===== src/rtl/multicycle_sequencer.sv =====
// Multi-cycle control sequencer for an RV32 datapath: fetch, decode, execute,
// memory and write-back around a shared single-port memory, with a sticky fault trap.
module multicycle_sequencer #(
  parameter int MEM_TIMEOUT = 15,
  parameter int CNT_W       = 32
) (
  input  logic             clk,
  input  logic             rst_n,
  input  logic             i_run,
  input  logic [6:0]       i_opcode,
  input  logic             i_branch_taken,
  input  logic             i_mem_ready,
  output logic             o_ir_write,
  output logic             o_pc_write,
  output logic             o_reg_wen_gate,
  output logic             o_mem_req,
  output logic             o_mem_write,
  output logic             o_mem_addr_sel,
  output logic             o_fault,
  output logic [2:0]       o_state,
  output logic [CNT_W-1:0] o_retire_cnt
);

  localparam int WAIT_W = (MEM_TIMEOUT < 2) ? 1 : $clog2(MEM_TIMEOUT);
  localparam logic [WAIT_W-1:0] WAIT_LIMIT = WAIT_W'(MEM_TIMEOUT - 1);

  typedef enum logic [2:0] {
    S_IDLE   = 3'd0,
    S_FETCH  = 3'd1,
    S_DECODE = 3'd2,
    S_EXEC   = 3'd3,
    S_MEM    = 3'd4,
    S_WB     = 3'd5,
    S_FAULT  = 3'd7
  } state_t;

  typedef enum logic [2:0] {
    C_NONE   = 3'd0,
    C_ALU    = 3'd1,
    C_LOAD   = 3'd2,
    C_STORE  = 3'd3,
    C_BRANCH = 3'd4
  } cls_t;

  function automatic cls_t decode_cls(input logic [6:0] opc);
    case (opc)
      7'b0110011, 7'b0010011: decode_cls = C_ALU;
      7'b0000011:             decode_cls = C_LOAD;
      7'b0100011:             decode_cls = C_STORE;
      7'b1100011:             decode_cls = C_BRANCH;
      default:                decode_cls = C_NONE;
    endcase
  endfunction

  state_t            r_state;
  state_t            w_seq_next;
  state_t            w_next;
  cls_t              r_cls;
  cls_t              w_dec_cls;
  logic [WAIT_W-1:0] r_wait_cnt;
  logic [CNT_W-1:0]  r_retire_cnt;
  logic              w_wait_hit;
  logic              w_retire;

  assign w_dec_cls    = decode_cls(i_opcode);
  assign w_wait_hit   = (r_wait_cnt == WAIT_LIMIT);
  assign w_next       = w_retire ? (i_run ? S_FETCH : S_IDLE) : w_seq_next;
  assign o_state      = r_state;
  assign o_retire_cnt = r_retire_cnt;

  // State, latched instruction class, memory wait counter and retire counter.
  always_ff @(posedge clk) begin
    if (!rst_n) begin
      r_state      <= S_IDLE;
      r_cls        <= C_NONE;
      r_wait_cnt   <= {WAIT_W{1'b0}};
      r_retire_cnt <= {CNT_W{1'b0}};
    end else begin
      r_state <= w_next;
      if (r_state == S_DECODE) begin
        r_cls <= w_dec_cls;
      end
      if (((r_state == S_FETCH) || (r_state == S_MEM)) && !i_mem_ready) begin
        r_wait_cnt <= r_wait_cnt + WAIT_W'(1);
      end else begin
        r_wait_cnt <= {WAIT_W{1'b0}};
      end
      if (w_retire) begin
        r_retire_cnt <= r_retire_cnt + CNT_W'(1);
      end
    end
  end

  // Next-state and strobe decode; a ready response wins over an expiring timeout.
  always_comb begin
    w_seq_next     = r_state;
    w_retire       = 1'b0;
    o_ir_write     = 1'b0;
    o_pc_write     = 1'b0;
    o_reg_wen_gate = 1'b0;
    o_mem_req      = 1'b0;
    o_mem_write    = 1'b0;
    o_mem_addr_sel = 1'b0;
    o_fault        = 1'b0;
    case (r_state)
      S_IDLE: begin
        if (i_run) w_seq_next = S_FETCH;
        else       w_seq_next = S_IDLE;
      end
      S_FETCH: begin
        o_mem_req = 1'b1;
        if (i_mem_ready) begin
          o_ir_write = 1'b1;
          w_seq_next = S_DECODE;
        end else if (w_wait_hit) begin
          w_seq_next = S_FAULT;
        end else begin
          w_seq_next = S_FETCH;
        end
      end
      S_DECODE: begin
        if (w_dec_cls == C_NONE) w_seq_next = S_FAULT;
        else                     w_seq_next = S_EXEC;
      end
      S_EXEC: begin
        // PC advances for every legal instruction, to the target or to PC+4.
        o_pc_write = (r_cls != C_NONE) || i_branch_taken;
        case (r_cls)
          C_ALU:           w_seq_next = S_WB;
          C_LOAD, C_STORE: w_seq_next = S_MEM;
          C_BRANCH:        w_retire   = 1'b1;
          default:         w_seq_next = S_FAULT;
        endcase
      end
      S_MEM: begin
        o_mem_req      = 1'b1;
        o_mem_addr_sel = 1'b1;
        o_mem_write    = (r_cls == C_STORE);
        if (i_mem_ready) begin
          if (r_cls == C_LOAD) w_seq_next = S_WB;
          else                 w_retire   = 1'b1;
        end else if (w_wait_hit) begin
          w_seq_next = S_FAULT;
        end else begin
          w_seq_next = S_MEM;
        end
      end
      S_WB: begin
        o_reg_wen_gate = 1'b1;
        w_retire       = 1'b1;
      end
      S_FAULT: begin
        o_fault    = 1'b1;
        w_seq_next = S_FAULT;
      end
      default: w_seq_next = S_FAULT;
    endcase
  end

endmodule


===== config.mk =====
export PLATFORM = asap7
export DESIGN_NAME = multicycle_sequencer
export DESIGN_NICKNAME = d
export VERILOG_FILES = /design/src/rtl/multicycle_sequencer.sv
export SDC_FILE = /design/constraint.sdc
export NUM_CORES = 1
export LEC_CHECK = 0
export BUFFER_PORTS_ARGS = -buffer_cell BUFx2_ASAP7_75t_R
export CELL_PAD_IN_SITES_DETAIL_PLACEMENT = 0
export CELL_PAD_IN_SITES_GLOBAL_PLACEMENT = 2
export CORE_ASPECT_RATIO = 0.75
export CORE_MARGIN = 1
export CORE_UTILIZATION = 37
export CORNER = BC
export CTS_CLUSTER_DIAMETER = 25
export DETAILED_ROUTE_END_ITERATION = 8
export GPL_TIMING_DRIVEN = 0
export PLACE_DENSITY_LB_ADDON = 0.1
export SLEW_MARGIN = 20
export SYNTH_ARGS = -nofsm -noshare
export SYNTH_HDL_FRONTEND = slang
export SYNTH_SLANG_ARGS = --single-unit

===== constraint.sdc =====
# times in ps, capacitances in fF
create_clock -name clk -period 330 [get_ports clk]
set_clock_uncertainty 20 [all_clocks]
set_input_delay 82.5 -clock clk [delete_from_list [all_inputs] [get_ports clk]]
set_output_delay 82.5 -clock clk [all_outputs]
set_load 2 [all_outputs]

==> results.md, run 1 <==
- CTS Buf Count: 5
- Register bit total from synthesis: 42
- Yosys top cell area share: 0.351
- Synth warn: 1
- Num rows: 30
- Critical Path Slowest Stage Cell: DFFHQNx1
- Mapped Cells: 295
- Worst-Skew Late Latency: 44 ps
- DR WL M4: 66 um
- Worst R2R Path Depth: 7
- Die H: 10.4 um
- Gpl congestion: 0.553
- Most frequent cells in the layout: BUFx2 (65), INVx1 (50), DFFHQNx1 (42), OR3x1 (23), AND3x1 (20)
- Remaining Overflow, GRT: 0
- Critical Path RT: 228 ps
- CP max FO: 10
- RSZ-0062 raised after global routing: false
- H-Tree Depth: 2
- Crit path DAT: 180 ps
- Largest family of logic cells by synthesized area: simple AND/OR/NAND/NOR gates
- Avg Cell Area, Syn: 0.118 um^2
- Leading cell type in the layout, fill and taps excluded: BUFx2
- Filler instances: 497
- Die Area: 137 um^2
- WS Path Type: reg -> out
- Worst slew margin: 0.821
- Worst-Margin Slew: 57.2 ps
- Core area: 90.5 um^2
- Clock net sink count: 42
- Vias in the first global route: 2601
- Starting Density: 0.385
- 1st-pass router iterations: 3
- CP Buf/Inv Count: 2
- Post-layout nets: 366
- Area Overhead vs Synth: 19.6%
- Post-CTS Setup Bufs: 0
- Clock transition at path regs: 19 ps
- CTS tree: built
- Wire per inst: 1.91 um
- Global-route wire length before repair: 1240 um
- Final setup TNS: 0 ps
- Final Cycle Share: 0.855
- Cell Chain, Critical Path: BUFx2 -> AND3x1 -> AND4x1 -> BUFx2
- Hpwl dp: 586 um
- Max-cap violations: 0
- Hold crit path type: reg -> reg
- Total power: 481 uW
- Fin. max-slew vios: 0
- Share of cells above drive strength 1: 0.358
- Resize count post-CTS: 0
- Die Span X: 13.2 um
- M2 WL: 377 um
- Post-synthesis adder-cell area fraction: 0
- Post-synthesis xor/xnor area fraction: 0.0138
- R2R setup slack: 99 ps
- Cell taking the most area after synthesis: DFFHQNx1
- Longest Clk Path Bufs: 2
- Worst supply voltage drop on vdd: 0.00437 V
- Final Setup Violations: 0
- Antenna cell count: 0
- Status: finished clean
- Final Hold Viols: 0
- CTS hold repair buffers: 0
- Simple-gate area share of the yosys netlist: 0.339
- Drt initial violations: 69
- Port Buf Inserts: 52
- Unique masters post-synth: 29
- Post-DRT Antenna Nets: 0
- CTS root buf: BUFx4
- Power per cell area: 11500 mW/mm^2
- Largest cells by area after synthesis: DFFHQNx1 (35%), INVx1 (6.3%), OR3x1 (5.8%)
- Static Leakage: 0.0266 uW
- Crit end category: output port
- Fraction of registers with async set or reset after synthesis: 0
- Most Frequent Cell on Critical Path: BUFx2
- Io pins: 54
- Syn Std Cell Area: 34.9 um^2
- Remaining DRCs: 0
- Final WL: 793 um
- Crit. path cell count: 4
- Worst Hold Depth: 1
- Largest net degree at the start of global routing: 14
- DR vias/cell: 6.87
- Seq/Total Area, Yosys: 0.351
- Syn Nets: 307
- Compound-cell area share of the yosys netlist: 0.194
- Total track usage: 0.0704
- M3 Routed Length: 327 um
- Startpoint types: flip-flop
- Vias: 2852
- Predominant post-synthesis flop cell: DFFHQNx1
- CP max stage delay: 43 ps
- FMAX: 3550 MHz
- Min Tclk post-route: 282 ps
- Kind of cell adding the most delay to the critical path: simple AND/OR/NAND/NOR gates
-- routing by layer --
layer | GRT usage | share of wire | vias to the layer above
M4 | 0.0297 | 0.083 | 33
M1 | - | - | 1162
M7 | 0 | 0 | -
M2 | 0.181 | 0.48 | 1519
M3 | 0.116 | 0.41 | 138
M5 | 0.0203 | 0.026 | 0
M6 | 0 | 0 | 0
-- where the power goes --
part / internal, uW / leakage, uW / switching, uW
clock network: 104 / 0.00115 / 69.3
logic: 43.4 / 0.0185 / 59.2
registers: 200 / 0.00692 / 5.10
total: 347 / 0.0266 / 134
-- final cells by class --
cell class	instances	area, um^2	share of cell area
Buffer	16	1.27	0.0304
Clock buffer	8	1.30	0.0311
Inverter	51	2.27	0.0545
Multi-Input combinational cell	186	19.1	0.457
Sequential cell	42	12.2	0.294
Tap cell	60	1.75	0.0420
Timing Repair Buffer	52	3.79	0.0909
-- metrics by stage --
stage	setup WS, ps	cells	cell area (um^2)	utilization	hold slack [ps]
after detailed placement	63.2	407	40.4	0.446	21.1
after CTS	47.0	415	41.7	0.461	21.4
after global placement	62.2	407	40.4	0.446	20.5
after floorplan	93.2	295	34.9	-	17.6
after global routing	42.2	415	41.7	0.461	22.7
final	48.0	415	41.7	0.461	21.2
-- cell usage after synthesis, types with 2 or more instances --
cell type	count
BUFx2	13
AND3x1	20
OR4x1	16
AND5x1	11
AND4x1	7
NOR3x1	2
OAI21x1	14
AO21x1	17
OR2x2	7
NAND2x1	3
OA21x2	9
DFFHQNx1	42
OR5x1	8
AND2x2	17
INVx1	50
XOR2x2	2
OR3x1	23
OA211x2	11
AOI21x1	4
BUFx3	2
AO31x2	2
NOR2x1	8
-- state kept, by name, summed over array words and instances (netlist names) --
register / cells
o_state: 3
r_wait_cnt: 4
r_cls: 3
o_retire_cnt: 32
-- cells by family (layout without fill, tap and decap cells) --
group | Yosys count | after routing
compound gates | 60 | 60
xor+xnor | 3 | 3
buf+inv | 67 | 127
flops | 42 | 42
simple gates | 123 | 123
-- path summary, 6_finish.rpt --
kind | start | end
worst max-delay path | o_state[0]$_SDFF_PN0_ | o_mem_write
worst min-delay path | o_retire_cnt[11]$_SDFFE_PN0P_ | o_retire_cnt[11]$_SDFFE_PN0P_
worst max register to register | o_state[2]$_SDFF_PN0_ | o_retire_cnt[19]$_SDFFE_PN0P_
worst min register to register | o_retire_cnt[11]$_SDFFE_PN0P_ | o_retire_cnt[11]$_SDFFE_PN0P_
Note: power is estimated with default switching activity, not from simulation.
==> run 2, diff against run 1 <==
--- a/config.mk
+++ b/config.mk
@@ -17,3 +17,3 @@
 export GPL_TIMING_DRIVEN = 0
-export PLACE_DENSITY_LB_ADDON = 0.1
+export PLACE_DENSITY = 0.93
 export SLEW_MARGIN = 20
==> constraint.sdc (replaced) <==
# times in ps, capacitances in fF
create_clock -name clk -period 330 [get_ports clk]
set_clock_uncertainty 20 [all_clocks]
set_input_delay 16.5 -clock clk [delete_from_list [all_inputs] [get_ports clk]]
set_output_delay 16.5 -clock clk [all_outputs]
set_load 2 [all_outputs]
==> run 2 against run 1 <==
  * Register-to-register slack hardly changed
  * Via count is 3.5% higher
  * First-iteration DRC count shrank 8.7%
  * Sequential cell count stayed put
  * Sequential power about the same
  * Clock-buffer cell count down 1
  * Wire length fell by 2.1%
  * Non-clock buffer count is 13 higher
  * Power fell by 8.2%
  * Sequential share of layout area down 0.40 points
  * Clock power shrank 24%
  * Setup slack gained 50 ps
==> results.md, run 2 (synthesis results as in run 1) <==
- Switching pwr: 133 uW (-0.25%)
- Crit end category: flip-flop
- Most frequent cells in the layout: BUFx2 (79), INVx1 (50), DFFHQNx1 (42), OR3x1 (23), AND3x1 (20)
- CTS tree: built
- Min Tclk post-route: 232 ps (-49.8 ps)
- CP max FO: 10 (unchanged)
- Crit path DAT: 248 ps (+68 ps)
- Num rows: 30 (unchanged)
- FMAX: 4310 MHz (+21%)
- Die Area: 137 um^2 (unchanged)
- Clock net sink count: 42 (unchanged)
- Die Span X: 13.2 um (unchanged)
- Resize count post-CTS: 0 (unchanged)
- Leading cell type in the layout, fill and taps excluded: BUFx2
- Area Overhead vs Synth: 21.2%
- Power Internal: 308 uW (-11%)
- Status: finished clean
- Hold crit path type: in -> reg
- Total track usage: 0.0679 (-0.00253)
- Port Buf Inserts: 52 (unchanged)
- Remaining Overflow, GRT: 0 (unchanged)
- Kind of cell adding the most delay to the critical path: simple AND/OR/NAND/NOR gates
- Clock transition at path regs: 19 ps (about the same)
- Remaining DRCs: 0 (unchanged)
- Largest register FFs: 32 (unchanged)
- Worst-Margin Slew: 62.5 ps (+5.29 ps)
- Starting Density: 0.385 (unchanged)
- Io pins: 54 (unchanged)
- Core area: 90.5 um^2 (unchanged)
- Final WL: 776 um (-2.1%)
- Longest Clk Path Bufs: 2 (unchanged)
- 1st-pass router iterations: 2 (-1)
- Seq pwr share: 0.464 (+0.038)
- Filler instances: 504 (+1.4%)
- Cell Chain, Critical Path: OR4x1 -> OR3x1 -> BUFx3 -> OR5x1 -> OAI21x1 -> AND3x1
- RSZ-0062 raised after global routing: false
- Power per cell area: 10400 mW/mm^2 (-9.4%)
- Startpoint types: flip-flop
- Final setup TNS: 0 ps (unchanged)
- Wire per inst: 1.81 um (-5.1%)
- Share of cells above drive strength 1: 0.380 (+0.0227)
- Hpwl dp: 573 um (-2.3%)
- Post-layout nets: 379 (+3.6%)
- Worst-Skew Late Latency: 43 ps (about the same)
- Reg-to-reg startpoint: o_retire_cnt[3]$_SDFFE_PN0P_
- Critical Path RT: 346 ps (+118 ps)
- WS Path Type: reg -> reg
- Gpl congestion: 0.558 (+0.98%)
- Global-route wire length before repair: 1220 um (-2.3%)
- Crit path launch: o_retire_cnt[3]$_SDFFE_PN0P_
- Antenna cell count: 0 (unchanged)
- Post-DRT Antenna Nets: 0 (unchanged)
- DR vias/cell: 6.90 (+0.40%)
- Worst supply voltage drop on vdd: 0.00395 V (-9.6%)
- Vias in the first global route: 2594 (-0.27%)
- Logic gate share of total power: 0.237 (+0.024)
- Final Hold Viols: 0 (unchanged)
- Static Leakage: 0.0269 uW (+1.1%)
- Largest net degree at the start of global routing: 14 (unchanged)
- Final Cycle Share: 0.704 (-0.151)
- CP Buf/Inv Count: 1 (-1)
- Drt initial violations: 63 (-8.7%)
- Fin worst setup slack: 97.8 ps (+49.8 ps)
- Fin. max-slew vios: 0 (unchanged)
- Vias: 2953 (+3.5%)
- CTS root buf: BUFx4
- H-Tree Depth: 2 (unchanged)
- Sw frac: 0.302 (+0.0241)
- Critical Path Slowest Stage Cell: DFFHQNx1
- Die H: 10.4 um (unchanged)
- Hold path startpoint: i_run
- Clk network pwr share: 0.299 (-0.062)
- CTS Buf Count: 5 (unchanged)
- Final Setup Violations: 0 (unchanged)
- CP max stage delay: 53 ps (+10 ps)
- Placement Setup Slack: 95.5 ps (+32.3 ps)
- Max-cap violations: 0 (unchanged)
- Worst slew margin: 0.805 (-0.0165)
-- run 2: cell count changes in the layout (fill, tap and decap cells not counted), sizes merged --
cell  delta
BUF     +12
INV      +1
-- run 2: worst min-delay path, stage by stage --
cell	delay, ps
BUFx2	10
BUFx2	12
BUFx2	12
OA21x2	11
OA21x2	15
-- run 2: final timing paths --
kind / end / slack [ps] / depth (start not counted)
setup / recovery: o_retire_cnt[20]$_SDFFE_PN0P_ / 98 / 6
hold / removal: o_state[0]$_SDFF_PN0_ / 1 / 5
setup reg to reg: o_retire_cnt[20]$_SDFFE_PN0P_ / 98 / 6
hold reg to reg: o_retire_cnt[11]$_SDFFE_PN0P_ / 21 / 1
-- run 2: through the flow --
step                      cell area, um^2  utilization  total power [uW]  hold slack (ps)  instances
after floorplan                      34.9            -               293             10.7        295
after global placement               40.4        0.446               315             20.1        407
after detailed placement             40.4        0.446               315             20.0        407
after CTS                            42.3        0.467               444            0.610        428
after global routing                 42.3        0.467               453            0.842        428
final                                42.3        0.467               442             1.44        428
-- run 2: metal layers --
layer	vias up	routed length (um)	track usage
M6	0	0	0
M3	170	325	0.118
M4	35	73	0.0271
M2	1560	354	0.170
M5	0	23	0.0179
M7	-	0	0
M1	1188	-	-
-- run 2: power by group through the flow --
stage,logic (uW),clock network [uW],registers [uW]
floorplan,80.3,0,212
global placement,102,0,213
detailed placement,102,0,213
CTS,105,134,205
global route,109,138,205
finish,105,132,205
-- run 2: repair_timing --
action | in CTS | in global routing
hold endpoints to repair | 34 | 0
hold buffers | 13 | 0
setup buffers | 0 | 0
-- run 2: area by class of cell --
class,count,area [um^2],share of cell area
Multi-Input combinational cell,186,19.1,0.451
Buffer,16,1.27,0.0300
Tap cell,60,1.75,0.0414
Inverter,51,2.27,0.0538
Clock buffer,7,0.816,0.0193
Clock inverter,1,0.102,0.00241
Sequential cell,42,12.2,0.290
Timing Repair Buffer,65,4.74,0.112
==> run 3, diff against run 2 <==
- ABC_AREA: not set -> 1
- CORE_UTILIZATION: 37 -> 32
- PLACE_DENSITY: 0.93 -> 0.84
- clock period: 330 -> 210 ps (I/O delays scaled with it)
==> run 3 against run 2 <==
  * The flow now finishes with violations (setup timing)
  * Register-to-register slack worse by 110 ps
  * Via count up 6.0%
  * Sequential power up 72%
  * First-iteration DRC count up 16%
  * Setup slack worse by 110 ps
  * Cell area up 27%
  * Largest cell class unchanged
  * Largest power group is now combinational cells
==> results.md, run 3 <==
- 1st-pass router iterations: 2 (unchanged)
- Largest register FFs: 32 (unchanged)
- Power per cell area: 17600 mW/mm^2 (+69%)
- Largest cells by area after synthesis: DFFHQNx1 (30%), NOR2x1 (12%), NAND2x1 (8.9%)
- Core area: 127 um^2 (+40%)
- Share of cells above drive strength 1: 0.413 (+0.0323)
- CTS root buf: BUFx4
- RSZ-0062 raised after global routing: true
- M3 Routed Length: 369 um (+14%)
- CP max stage delay: 46 ps (-8 ps)
- FMAX: 4600 MHz (+6.9%)
- Seq/Total Area, Yosys: 0.297 (-0.0541)
- CTS Buf Count: 5 (unchanged)
- Global-route wire length before repair: 1370 um (+13%)
- Post-layout nets: 481 (+27%)
- Syn Std Cell Area: 41.2 um^2 (+18%)
- CP max FO: 5 (-5)
- Fin. max-slew vios: 0 (unchanged)
- Remaining DRCs: 0 (unchanged)
- Final Hold Viols: 0 (unchanged)
- CTS tree: built
- Mapped Cells: 354 (+20%)
- Syn Nets: 366 (+19%)
- Gpl congestion: 0.538 (-3.6%)
- DR vias/cell: 5.78 (-16%)
- Vias in the first global route: 3032 (+17%)
- Worst slew margin: 0.860 (+0.0552)
- Num rows: 36 (+20%)
- Yosys top cell area share: 0.297 (-0.0541)
- Clock transition at path regs: 19 ps (about the same)
- Largest net degree at the start of global routing: 13 (-1)
- Filler instances: 695 (+38%)
- DP Area: 47.2 um^2 (+17%)
- Critical Path Slowest Stage Cell: DFFHQNx1
- Vias: 3131 (+6.0%)
- Register bit total from synthesis: 42 (unchanged)
- Avg Cell Area, Syn: 0.116 um^2 (-1.5%)
- Hpwl dp: 645 um (+13%)
- Area Overhead vs Synth: 30.2%
- Final Cycle Share: 1.03 (+0.331)
- H-Tree Depth: 2 (unchanged)
- Violated checks: setup timing
- Final WL: 859 um (+11%)
- Hold crit path type: in -> reg
- Crit end category: flip-flop
- Port Buf Inserts: 52 (unchanged)
- Placed insts: 478 (+17%)
- Longest Clk Path Bufs: 2 (unchanged)
- M2 WL: 398 um (+12%)
- WS Path Type: reg -> reg
- Worst-Skew Late Latency: 43 ps (about the same)
- Leading cell type in the layout, fill and taps excluded: BUFx2
- Final instance area: 53.6 um^2 (+27%)
- Max-cap violations: 0 (unchanged)
- Worst supply voltage drop on vdd: 0.00466 V (+18%)
- Min Tclk post-route: 217 ps (-15.0 ps)
- Synth warn: 1 (unchanged)
- Unique masters post-synth: 30 (+3.4%)
- Antenna cell count: 0 (unchanged)
- Die H: 11.8 um (+14%)
- Status: finished, violations left
- Most frequent cells in the layout: BUFx2 (79), INVx1 (54), NOR2x1 (51), DFFHQNx1 (40), NAND2x1 (37)
- Total power: 946 uW (+110%)
- Most Frequent Cell on Critical Path: NOR2x2
- CP Buf/Inv Count: 2 (+1)
- Clock net sink count: 42 (unchanged)
- Cell taking the most area after synthesis: DFFHQNx1
- Fraction of registers with async set or reset after synthesis: 0 (unchanged)
- Final Setup Violations: 17 (+17)
- Kind of cell adding the most delay to the critical path: simple AND/OR/NAND/NOR gates
- Cell Chain, Critical Path: BUFx3 -> NAND2x2 -> NOR2x2 -> NAND2x2 -> NOR2x2 -> OAI21x1 -> BUFx6f -> NOR2x2 -> AO21x2 -> NOR2x2
- Die Span X: 15.1 um (+14%)
- Remaining Overflow, GRT: 0 (unchanged)
- Total track usage: 0.0601 (-0.00772)
- Predominant post-synthesis flop cell: DFFHQNx1
- Crit path DAT: 232 ps (-16 ps)
- Drt initial violations: 73 (+16%)
- Die Area: 179 um^2 (+30%)
- Post-DRT Antenna Nets: 0 (unchanged)
- Startpoint types: flip-flop
- Top-count cell post-synth: INVx1
- Critical Path RT: 225 ps (-121 ps)
- Wire per inst: 1.58 um (-13%)
- Starting Density: 0.324 (-0.0606)
- Commonest cells post-synth: INVx1 (57), NOR2x1 (55), DFFHQNx1 (42), NAND2x1 (42), AND3x1 (22)
- Static Leakage: 0.0355 uW (+32%)
- Worst-Margin Slew: 44.9 ps (-17.7 ps)
- Post-route insts no fill: 542 (+27%)
- DR WL M4: 63 um (-14%)
- Io pins: 54 (unchanged)
- Fin worst setup slack: -7.25 ps (-105 ps)
==> run 3: cell types whose count changed in the layout (fill, tap and decap cells not counted), sizes merged, moves of 9 or more <==
cell,change
OR4,-16
OR3,-23
OA211,-9
AOI21,+11
NOR2,+57
AND5,-11
INV,+9
BUF,+36
NOR3,+11
NAND2,+44
==> run 3: layout make-up <==
type	instances	area [um^2]	area share
plain buffers	9	0.991	0.0185
clock buffers	7	0.656	0.0122
clock inverters	1	0.0729	0.00136
inverters	60	2.74	0.0511
multi-input cells	243	26.0	0.485
flip-flops and latches	42	12.3	0.229
well taps	72	2.10	0.0391
repair buffers	108	8.78	0.164
==> run 3: worst paths after layout <==
| path | from | endpoint | slack [ps] | cells past startpoint |
|---|---|---|---|---|
| worst max-delay path | o_state[0]$_SDFF_PN0_ | o_retire_cnt[17]$_SDFFE_PN0P_ | -7 | 10 |
| worst min-delay path | i_run | o_state[0]$_SDFF_PN0_ | 5 | 7 |
| worst max register to register | o_state[0]$_SDFF_PN0_ | o_retire_cnt[17]$_SDFFE_PN0P_ | -7 | 10 |
| worst min register to register | o_retire_cnt[18]$_SDFFE_PN0P_ | o_retire_cnt[18]$_SDFFE_PN0P_ | 20 | 1 |
==> run 3: tightest hold or removal path, cell delays in order <==
cell,delay [ps]
BUFx2,10
BUFx2,12
BUFx2,12
BUFx2,12
NAND2x1,6
BUFx2,13
OAI22x1,6
==> run 3: layer usage <==
metal  vias to the layer above  global-route usage  share of wire
M1                        1337                   -              -
M2                        1644               0.148           0.46
M3                         121               0.108           0.43
M4                          29              0.0223          0.073
M5                           0              0.0168          0.033
M6                           0                   0              0
M7                           -                   0              0
==> run 3: stage by stage <==
stage / hold WS (ps) / setup TNS (ps) / setup WS (ps) / utilization
2_1_floorplan: -6.83 / -150 / -14.0 / -
3_3_place_gp: 6.67 / -504 / -27.7 / 0.372
3_5_place_dp: 7.07 / -529 / -27.8 / 0.372
4_1_cts: 3.83 / -38.6 / -4.94 / 0.415
5_1_grt: 5.16 / -262 / -14.4 / 0.422
6_report: 5.15 / -66.5 / -7.25 / 0.422
==> run 3: kinds of logic (layout without fill, tap and decap cells) <==
family                    after synthesis  count (layout)  synth area share
AOI/OAI and AO/OA                      63              63             0.165
and+or+nand+nor                       175             175             0.431
buffers and inverters                  69             185            0.0870
xor gates and xnor gates                5               5            0.0195
DFF                                    42              42             0.297
==> run 3: repair_timing <==
item	in CTS	in global routing
setup buffers	23	7
pin swaps	19	13
endpoints found under the hold margin	29	0
gates resized for setup	19	9
gates cloned	2	0
hold buffers	24	0
endpoints found under the setup margin	35	34
==> run 3: power breakdown <==
part / total, uW / switching (uW) / internal (uW)
Combinational: 418 / 230 / 188
Clock: 176 / 104 / 72.0
Sequential: 352 / 16.4 / 336
